## config.mk

```make
export PLATFORM = asap7
export DESIGN_NAME = pipe_stage_reg
export DESIGN_NICKNAME = d
export VERILOG_FILES = /design/src/rtl/pipe_stage_reg_pkg.sv /design/src/rtl/pipe_sat_counter.sv /design/src/rtl/pipe_stage_reg.sv
export SDC_FILE = /design/constraint.sdc
export NUM_CORES = 1
export LEC_CHECK = 0
export BUFFER_PORTS_ARGS = -buffer_cell BUFx2_ASAP7_75t_R
export CORE_MARGIN = 1
export CORE_UTILIZATION = 52
export CORNER = WC
export DETAILED_ROUTE_END_ITERATION = 16
export GPL_TIMING_DRIVEN = 0
export PLACE_DENSITY_LB_ADDON = 0.3
export SLEW_MARGIN = 20
export SYNTH_ARGS = -nofsm -noshare
export SYNTH_HDL_FRONTEND = slang
export SYNTH_HIERARCHICAL = 1
export SYNTH_MINIMUM_KEEP_SIZE = 0
export SYNTH_SLANG_ARGS = --single-unit
```

## constraint.sdc

```tcl
# times in ps, capacitances in fF
create_clock -name cpu_clk_50M -period 350 [get_ports cpu_clk_50M]
set_clock_uncertainty 10 [all_clocks]
set_input_delay 35 -clock cpu_clk_50M [delete_from_list [all_inputs] [get_ports cpu_clk_50M]]
set_output_delay 35 -clock cpu_clk_50M [all_outputs]
set_load 10 [all_outputs]
```

## src/rtl/pipe_stage_reg_pkg.sv

```systemverilog
`default_nettype none
// ============================================================================
//  Module  : pipe_stage_reg_pkg
//  Purpose : Shared constants and types for the MiniMIPS32 inter-stage
//            pipeline registers: stall bus width, STOP/NOSTOP encodings,
//            PC reset/zero words, stage indices and the per-edge action code.
//  Rev     : 1.0  initial release
// ============================================================================
package pipe_stage_reg_pkg;

    localparam int          STALL_BUS = 6;
    localparam int          ADDR_BUS  = 32;

    localparam logic        STOP      = 1'b1;
    localparam logic        NOSTOP    = 1'b0;

    localparam logic [31:0] PC_INIT   = 32'h0000_0000;
    localparam logic [31:0] ZERO_WORD = 32'h0000_0000;

    localparam int          STG_IF    = 0;
    localparam int          STG_ID    = 1;
    localparam int          STG_EXE   = 2;
    localparam int          STG_MEM   = 3;
    localparam int          STG_WB    = 4;

    // What the stage register does on the next rising edge (reset excluded,
    // it is handled directly in the register process).
    typedef enum logic [2:0] {
        ACT_HOLD    = 3'd0,
        ACT_FLUSH   = 3'd1,
        ACT_BUBBLE  = 3'd2,
        ACT_DISCARD = 3'd3,
        ACT_LOAD    = 3'd4
    } stage_act_e;

endpackage : pipe_stage_reg_pkg
`default_nettype wire

```

## src/rtl/pipe_sat_counter.sv

```systemverilog
`default_nettype none
// ============================================================================
//  Module  : pipe_sat_counter
//  Purpose : Saturating up-counter used for pipeline performance statistics.
//  Ports   : clk   - clock
//            clr   - synchronous clear (highest priority)
//            inc   - count enable; count sticks at all-ones
//            count - current value
//  Rev     : 1.0  initial release
// ============================================================================
module pipe_sat_counter #(
    parameter int WIDTH = 16
) (
    input  logic             clk,
    input  logic             clr,
    input  logic             inc,
    output logic [WIDTH-1:0] count
);

    logic [WIDTH-1:0] r_count;

    always_ff @(posedge clk) begin
        if (clr) begin
            r_count <= '0;
        end else if (inc && (r_count != {WIDTH{1'b1}})) begin
            r_count <= r_count + 1'b1;
        end
    end

    assign count = r_count;

endmodule : pipe_sat_counter
`default_nettype wire

```

## src/rtl/pipe_stage_reg.sv

```systemverilog
`default_nettype none
// ============================================================================
//  Module  : pipe_stage_reg
//  Purpose : Generic inter-stage pipeline register (IF/ID, ID/EXE, EXE/MEM,
//            MEM/WB) with bubble insertion, flush and an optional sticky
//            flush that drops the stale upstream instruction released after
//            a stall.
//  Ports   : cpu_clk_50M, cpu_rst      - clock, synchronous active-high reset
//            in_pc/in_data/in_valid    - upstream stage
//            stall                     - stall vector (1 = STOP)
//            flush                     - exception/redirect flush
//            out_pc/out_data/out_valid - registered downstream stage
//            flush_pend                - sticky flush pending
//            perf_stall_cnt/perf_bubble_cnt - only with PIPE_STAGE_PERF_EN
//  Config  : `define PIPE_STAGE_PERF_EN adds saturating hold/bubble counters.
//  Rev     : 1.0  initial release
// ============================================================================
module pipe_stage_reg
    import pipe_stage_reg_pkg::*;
#(
    parameter int                 ADDR_W       = ADDR_BUS,
    parameter int                 DATA_W       = 32,
    parameter int                 STALL_W      = STALL_BUS,
    parameter int                 STAGE_IDX    = STG_ID,
    parameter logic [ADDR_W-1:0]  RESET_PC     = ADDR_W'(PC_INIT),
    parameter logic [ADDR_W-1:0]  BUBBLE_PC    = ADDR_W'(ZERO_WORD),
    parameter int                 FLUSH_STICKY = 1
) (
    input  logic                cpu_clk_50M,
    input  logic                cpu_rst,
    input  logic [ADDR_W-1:0]   in_pc,
    input  logic [DATA_W-1:0]   in_data,
    input  logic                in_valid,
    input  logic [STALL_W-1:0]  stall,
    input  logic                flush,
    output logic [ADDR_W-1:0]   out_pc,
    output logic [DATA_W-1:0]   out_data,
    output logic                out_valid,
    output logic                flush_pend
`ifdef PIPE_STAGE_PERF_EN
    ,
    output logic [15:0]         perf_stall_cnt,
    output logic [15:0]         perf_bubble_cnt
`endif
);

    localparam logic c_sticky_en = (FLUSH_STICKY != 0);

    logic [ADDR_W-1:0] r_pc;
    logic [DATA_W-1:0] r_data;
    logic              r_valid;
    logic              r_flush_pend;

    logic              w_up;
    logic              w_dn;
    stage_act_e        w_act;
    logic              w_stall_unused;

    assign w_up           = (stall[STAGE_IDX]   == STOP);
    assign w_dn           = (stall[STAGE_IDX+1] == STOP);
    // Only two bits of the stall bus belong to this boundary.
    assign w_stall_unused = ^stall;

    always_comb begin
        w_act = ACT_HOLD;
        if (flush) begin
            w_act = ACT_FLUSH;
        end else if (w_up && !w_dn) begin
            w_act = ACT_BUBBLE;
        end else if (!w_up && r_flush_pend) begin
            // Upstream was stalled when the flush hit, so what it releases
            // now is the pre-flush instruction: drop it.
            w_act = ACT_DISCARD;
        end else if (!w_up) begin
            // up=0/dn=1 is a controller error and is deliberately a load.
            w_act = ACT_LOAD;
        end
    end

    always_ff @(posedge cpu_clk_50M) begin
        if (cpu_rst) begin
            r_pc         <= RESET_PC;
            r_data       <= '0;
            r_valid      <= 1'b0;
            r_flush_pend <= 1'b0;
        end else begin
            case (w_act)
                ACT_FLUSH: begin
                    r_pc         <= RESET_PC;
                    r_data       <= '0;
                    r_valid      <= 1'b0;
                    r_flush_pend <= c_sticky_en & w_up;
                end
                ACT_BUBBLE: begin
                    r_pc    <= BUBBLE_PC;
                    r_data  <= '0;
                    r_valid <= 1'b0;
                end
                ACT_DISCARD: begin
                    r_pc         <= BUBBLE_PC;
                    r_data       <= '0;
                    r_valid      <= 1'b0;
                    r_flush_pend <= 1'b0;
                end
                ACT_LOAD: begin
                    r_pc    <= in_pc;
                    r_data  <= in_data;
                    r_valid <= in_valid;
                end
                default: begin
                    // hold everything
                end
            endcase
        end
    end

    assign out_pc     = r_pc;
    assign out_data   = r_data;
    assign out_valid  = r_valid;
    assign flush_pend = r_flush_pend;

`ifdef PIPE_STAGE_PERF_EN
    logic w_inc_stall;
    logic w_inc_bubble;

    assign w_inc_stall  = !cpu_rst && (w_act == ACT_HOLD);
    assign w_inc_bubble = !cpu_rst && ((w_act == ACT_BUBBLE) || (w_act == ACT_DISCARD));

    pipe_sat_counter #(.WIDTH(16)) u_stall_cnt (
        .clk   (cpu_clk_50M),
        .clr   (cpu_rst),
        .inc   (w_inc_stall),
        .count (perf_stall_cnt)
    );

    pipe_sat_counter #(.WIDTH(16)) u_bubble_cnt (
        .clk   (cpu_clk_50M),
        .clr   (cpu_rst),
        .inc   (w_inc_bubble),
        .count (perf_bubble_cnt)
    );
`endif

`ifndef SYNTHESIS
    generate
        if (STAGE_IDX + 1 >= STALL_W) begin : g_idx_check
            $error("pipe_stage_reg: STAGE_IDX+1 must be below STALL_W");
        end
    endgenerate

    always_ff @(posedge cpu_clk_50M) begin
        if (!cpu_rst) begin
            assert (!(!w_up && w_dn))
                else $warning("pipe_stage_reg: non-monotonic stall (up=0, dn=1)");
        end
    end
`endif

endmodule : pipe_stage_reg
`default_nettype wire
```

==> results.ini, run 1 <==
[run_status]
status = completed

[drt]
drc = 0
drt_iter0_markers = 59
drt-total-wl_um = 986
vias = 3625
wire_per_inst_um = 1.51
ant_nets = 0
wirelength_m2_um = 404
route.m4.wl_um = 103
wl_m3_um = 408
routed_via_density = 5.57
dr.pass1.iters = 4

[yosys]
syn_nets = 501
ys_seq_area_share_pct = 36.7
synth_area_leaders = DFFHQNx1 (37%), AND2x2 (22%), BUFx6f (16%), OA211x2 (15%), INVx1 (5.7%)
yosysUniqueCellTypes = 9
yosys_warnings = 32
synth_top_area_share_pct = 36.7
syn_inst = 427
syn_area_per_cell_um2 = 0.123
synth_area_um2 = 52.5
synth-seq-cells = 66
synth_top_area_cell = DFFHQNx1

[power]
p_leak_nw = 1220
peakVddDrop_mv = 3.40
pwr_density_cell_nw_per_um2 = 6060

[die]
rows = 36
start_util_pct = 54.1
die-area_um2 = 145
die_height_um = 12.0
core_um2 = 97.1
die_w_um = 12.0
io_pins = 140

[sta]
hold_viol = 0
finalSetupTns_ps = 0
grt_setup_unrepaired = false
fmax_ghz = 3.16
period_share_pct = 90.4
setup_viol = 0
tightestPinTransition_ps = 84.2
final-max-slew-violation-count = 0
period_minus_slack_ps = 316
slew_headroom_pct = 73.7

[global_routing]
grt-ovfl-total = 0
grt_max_degree = 12
grt_pass1_vias = 3675
grt_util_all_layers_pct = 8.44
grt_pass1_wl_um = 1630

[critical_path]
arrival_ps = 271
cp_slowest_stage_delay_ps = 92
rr_worst_depth = 5
cp.depth = 2
path_max_fanout = 2
endpoint_kind = output pin
cp_data_required_time_ps = 305
critPathSlowestCell = DFFHQNx1
cp_top_family = flip-flops
path_class = reg2out
worstSetupStartpointType = register
crit_chain = INVx1, BUFx2
path_buf_inv = 2

[clocking]
cts_setup_buffers = 0
clock_latency_ps = 92
clkTransAtPathRegs_ps = 48
cts_tree = done
cts_resized = 0
root_buffer = BUFx2
max-clock-path-buffers = 2
cts_made_buffers = 9
h-tree-depth = 3
cts.sinks = 66

[placement]
placed_cells = 634
globalplace.congestion = 0.538
placed_area_um2 = 64.4
port_buffers = 135
dp_hpwl_um = 765

[cells_and_area]
nets = 648
antenna_cells = 0
layout-drive-gt1-share_pct = 76.5
final_cells = 651
final_util_pct = 68.6
post-route-cell-area_um2 = 66.6
areaGrowthSynthToFinish_pct = 26.9

[flow_run]
maxCapViolations = 0

[min_path]
whs_path_depth = 4
hold_class = in2reg

-- final timing paths --
path / startpoint / slack, ps / end
worst max-delay path: flush_pend / 34 / flush_pend
worst min-delay path: cpu_rst / 13 / flush_pend
worst max register to register: flush_pend / 46 / out_data[23]
worst min register to register: flush_pend / 141 / flush_pend
-- cells in the final DEF, fill, tap and decap left out --
cell      instances
BUFx2           183
OA211x2          66
BUFx6f           56
INVx1            68
BUFx3             1
AO21x1            1
AND2x2          131
BUFx24            2
NOR2x1            1
INVx3             1
BUFx4f            2
DFFHQNx1         66
BUFx10            1
-- metal layers --
metal  up-vias  GRT usage, %  part of all wire, %
M7           -             0                    0
M4          79          4.10                   10
M3         211          14.8                   41
M6           0             0                    0
M2        1786          18.6                   41
M5           0          4.32                  7.0
M1        1549             -                    -
-- worst min-delay path, delay by kind of cell --
kind                   cells  cell delay (ps)
buffers and inverters      3               61
AOI/OAI and AO/OA          1               47
-- cells by family (layout without fill, tap and decap cells) --
kind of cell	count (synthesis)	after routing	share of synthesized area, %
buf+inv	162	314	26.5
simple gates	132	132	22.0
compound gates	67	67	14.8
flops	66	66	36.7
-- layout make-up --
cell class / instances / area [um^2]
buffer: 94 / 10.9
multi-input combinational: 199 / 19.3
clock inverter: 1 / 0.0729
tap: 72 / 2.10
sequential: 66 / 19.2
fill: 521 / 30.5
clock buffer: 15 / 2.04
inverter: 68 / 2.97
timing repair buffer: 136 / 9.91
-- synth_stat cells --
cell	count
AND2x2	131
INVx1	68
DFFHQNx1	66
OA211x2	66
BUFx6f	56
BUFx2	37
AO21x1	1
BUFx3	1
NOR2x1	1
-- report_power, final --
part,leakage [nW],switching [mW],internal (mW),total (mW)
registers,169,0.00108,0.180,0.181
clock network,38.3,0.0618,0.0854,0.147
logic,1020,0.0373,0.0374,0.0757
total,1220,0.100,0.302,0.404
-- stage by stage --
step	hold slack [ps]	setup WS, ps	power (mW)
3_3_place_gp	110	22.8	0.264
2_1_floorplan	82.3	47.7	0.245
6_report	13.0	33.8	0.404
4_1_cts	1.79	30.9	0.407
3_5_place_dp	111	21.0	0.265
5_1_grt	4.60	15.3	0.415
-- flip-flops by register name (all words and copies together) (netlist names) --
register    flops
out_data       32
out_pc         32
flush_pend      1
out_valid       1
-- repair_timing --
item | in CTS | in global routing
endpoints found under the setup margin | 0 | 0
hold buffers | 0 | 1
hold endpoints to repair | 0 | 1
Note: power is estimated with default switching activity, not from simulation.
==> inputs of run 2 (changes only) <==
Settings changed: GPL_ROUTABILITY_DRIVEN set to 0, REMOVE_ABC_BUFFERS set to 1.
==> run 2 against run 1 <==
First-iteration DRC count up 44%. Total power decreased by 14%. Global-route usage grew 0.12 points. Largest cell class is now multi-input combinational cells.
==> results.ini, run 2 (synthesis results as in run 1) <==
[global_routing]
grt-ovfl-total = 0
grt_pass1_wl_um = 1640
grt_pass1_vias = 3635
grt_util_all_layers_pct = 8.56
grt_max_degree = 40

[drt]
drc = 0
routed_via_density = 5.73
wirelength_m2_um = 394
drt-total-wl_um = 993
vias = 3621
wl_m3_um = 423
ant_nets = 0
route.m4.wl_um = 108
drt_iter0_markers = 85
dr.pass1.iters = 4
wire_per_inst_um = 1.57

[die]
core_um2 = 97.1
die_w_um = 12.0
start_util_pct = 54.1
die_height_um = 12.0
io_pins = 140
rows = 36
die-area_um2 = 145

[cells_and_area]
nets = 632
final_cell_mix = BUFx2 (213), AND2x2 (131), INVx1 (67)
antenna_cells = 0
post-route-cell-area_um2 = 61.5
final_common_cell = BUFx2
layout-drive-gt1-share_pct = 76.1
final_util_pct = 63.3
final_cells = 632
areaGrowthSynthToFinish_pct = 17.1

[clocking]
cts_setup_buffers = 0
cts_resized = 0
cts_made_buffers = 9
max-clock-path-buffers = 2
cts.sinks = 66
h-tree-depth = 3
cts_tree = done
clkTransAtPathRegs_ps = 49
root_buffer = BUFx2
clock_latency_ps = 93
hold_buffers = 68

[power]
p_leak_nw = 925
pwr_density_cell_nw_per_um2 = 5630
peakVddDrop_mv = 2.35

[placement]
placed_cells = 551
placed_area_um2 = 55.5
port_buffers = 135
dp_hpwl_um = 690

[sta]
final-max-slew-violation-count = 0
tightestPinTransition_ps = 122
hold_viol = 0
slew_headroom_pct = 61.8
period_minus_slack_ps = 326
fmax_ghz = 3.07
period_share_pct = 93.0
setup_viol = 0
finalSetupTns_ps = 0
hold_slack_ps = 15.4
grt_setup_unrepaired = false

[run_status]
status = completed

[critical_path]
rr_startpoint = flush_pend
path_class = in2reg
cp_data_required_time_ps = 406
endpoint_kind = register
worstSetupStartpointType = primary input
path_max_fanout = 29
arrival_ps = 382
startpoint = stall[1]

[min_path]
hold_class = in2reg
hp-start = cpu_rst

[flow_run]
maxCapViolations = 0

## run 2: changes by cell type in the layout (fill, tap and decap cells not counted), sizes merged
cell / change
BUF: -18
INV: -1
## run 2: power breakdown
| group | total, mW | switching (mW) | internal [mW] | leakage, nW |
|---|---|---|---|---|
| combinational | 0.0762 | 0.0381 | 0.0373 | 742 |
| sequential | 0.181 | 0.00109 | 0.180 | 169 |
| clock | 0.0888 | 0.0562 | 0.0326 | 14.1 |
| total | 0.346 | 0.0954 | 0.250 | 925 |
## run 2: final timing paths
check / end / slack (ps) / cells after the start
hold reg to reg: out_data[26] / 130 / 3
setup / recovery: out_data[16] / 24 / 7
setup reg to reg: out_data[16] / 27 / 4
hold / removal: flush_pend / 15 / 4
## run 2: critical path, cell delays in order
cell and delay [ps]:
BUFx3 38, BUFx12f 40, INVx4 46, AO21x2 74, BUFx6f 50, BUFx6f 36
OA211x2 42
## run 2: layout make-up
| type | count | area (um^2) |
|---|---|---|
| fill | 487 | 35.6 |
| clock buffer | 13 | 1.04 |
| inverter | 68 | 3.02 |
| tap | 72 | 2.10 |
| multi-input combinational | 199 | 19.3 |
| sequential | 66 | 19.2 |
| timing repair buffer | 214 | 16.7 |
## run 2: per-stage QoR
stage          power, mW  worst slack [ps]
6_report           0.346              24.4
5_1_grt            0.356              13.7
4_1_cts            0.348              28.7
3_5_place_dp       0.255             -63.6
3_3_place_gp       0.251              -628
2_1_floorplan      0.229              -216
## run 2: layer usage
metal / vias to the layer above / track usage [%] / part of all wire, %
M5: 0 / 4.52 / 6.7
M6: 0 / 0 / 0
M3: 260 / 15.5 / 43
M4: 76 / 3.53 / 11
M2: 1771 / 18.7 / 40
M7: - / 0 / 0
M1: 1514 / - / -
==> inputs of run 3 (changes only) <==
Settings changed: CAP_MARGIN set to 20, CORE_UTILIZATION 52 to 25.
==> run 3 against run 2 <==
Non-clock buffer count down 10. Critical endpoint is now out_pc[27]. Total power up 14%. Clock power up 55%. First-iteration DRC count up 8.2%. Largest cell class unchanged. Sequential share of layout area down 0.55 points. Wire length up 6.4%. Utilization down 33 points. Critical path depth unchanged.
==> results.ini, run 3 (synthesis results as in run 1) <==
[cells_and_area]
final_common_cell = BUFx2
fill_cells = 962
post-route-cell-area_um2 = 62.6
antenna_cells = 0
final_util_pct = 30.3
nets = 622
areaGrowthSynthToFinish_pct = 19.2
final_cell_mix = BUFx2 (196), AND2x2 (131), INVx1 (67)
final_cells = 659
layout-drive-gt1-share_pct = 75.8

[global_routing]
grt_pass1_wl_um = 1660
grt_util_all_layers_pct = 4.88
grt_pass1_vias = 3514
grt_max_degree = 38
grt-ovfl-total = 0

[die]
die-area_um2 = 272
rows = 53
die_height_um = 16.5
start_util_pct = 25.4
io_pins = 140
core_um2 = 206
die_w_um = 16.5

[placement]
dp_slack_ps = -107
placed_area_um2 = 56.4
port_buffers = 135
dp_hpwl_um = 782
placed_cells = 584

[critical_path]
endpoint_kind = register
path_max_fanout = 37
cp_data_required_time_ps = 422
critPathSlowestCell = OA211x2
arrival_ps = 395
worstSetupStartpointType = primary input
cp_slowest_stage_delay_ps = 64
crit_chain = BUFx3, BUFx12f, INVx4, BUFx16f, AO21x2, BUFx10, OA211x2
path_class = in2reg

[power]
power.total_mw = 0.395
pwr_density_cell_nw_per_um2 = 6310
internal_power_mw = 0.292
switching_power_mw = 0.102
seqPwrFrac_pct = 46.1
p_leak_nw = 933
p_comb_share_pct = 19.0
swShare_pct = 25.9
pwr-share-clk_pct = 35.0
peakVddDrop_mv = 1.38

[sta]
slew_headroom_pct = 71.1
tightestPinTransition_ps = 92.4
grt_setup_unrepaired = false
finalSetupTns_ps = 0
fmax_ghz = 3.10
final-max-slew-violation-count = 0
period_share_pct = 92.3
hold_slack_ps = 8.11
fin_ws_ps = 27.0
period_minus_slack_ps = 323
hold_viol = 0
setup_viol = 0

[clocking]
clkTransAtPathRegs_ps = 32
clock_latency_ps = 90
h-tree-depth = 3
cts_made_buffers = 9
cts.sinks = 66
cts_tree = done
max-clock-path-buffers = 2
root_buffer = BUFx4

[drt]
routed_via_density = 5.44
route.m4.wl_um = 112
wire_per_inst_um = 1.60
dr.pass1.iters = 4
ant_nets = 0
vias = 3588
drc = 0
drt-total-wl_um = 1060
wirelength_m2_um = 409
wl_m3_um = 457
drt_iter0_markers = 92

[run_status]
status = completed

[min_path]
hold_class = in2reg

[flow_run]
maxCapViolations = 0

==> run 3: cell count changes in the layout (fill, tap and decap cells not counted), sizes merged <==
cell,before,now
BUF,227,220
==> run 3: layout make-up <==
class | count | area (um^2) | share of cell area (%)
Inverter | 68 | 3.02 | 4.82
Tap cell | 106 | 3.09 | 4.94
Timing Repair Buffer | 204 | 16.0 | 25.6
Clock buffer | 16 | 1.87 | 2.98
Multi-Input combinational cell | 199 | 19.3 | 30.9
Sequential cell | 66 | 19.2 | 30.7
==> run 3: timing repair <==
action | CTS | global route
setup buffers | 2 | 0
endpoints found under the setup margin | 26 | 0
gates resized for setup | 0 | 0
hold endpoints to repair | 1 | 55
hold buffers | 2 | 55
==> run 3: final timing paths <==
kind,from,to,slack (ps),depth (start not counted)
max reg2reg,flush_pend,out_pc[27],73,3
max,stall[1],out_pc[27],27,7
min,in_pc[17],out_pc[17],8,3
min reg2reg,out_pc[4],out_pc[4],131,3
==> run 3: per-layer routing <==
metal	part of all wire, %	track usage (%)
M2	39	9.75
M6	0	0
M7	0	0
M3	43	8.92
M4	11	2.86
M5	7.4	2.63
==> run 3: power groups by stage <==
stage               combinational (mW)  clock (mW)  sequential, mW
detailed placement              0.0667           0           0.189
floorplan                       0.0410           0           0.189
CTS                             0.0675       0.143           0.182
global route                    0.0786       0.148           0.182
finish                          0.0749       0.138           0.182
global placement                0.0632           0           0.189
==> run 3: critical path, delay by kind of cell <==
kind | cells | cell delay (ps)
buffers and inverters | 5 | 215
AOI/OAI and AO/OA | 2 | 119
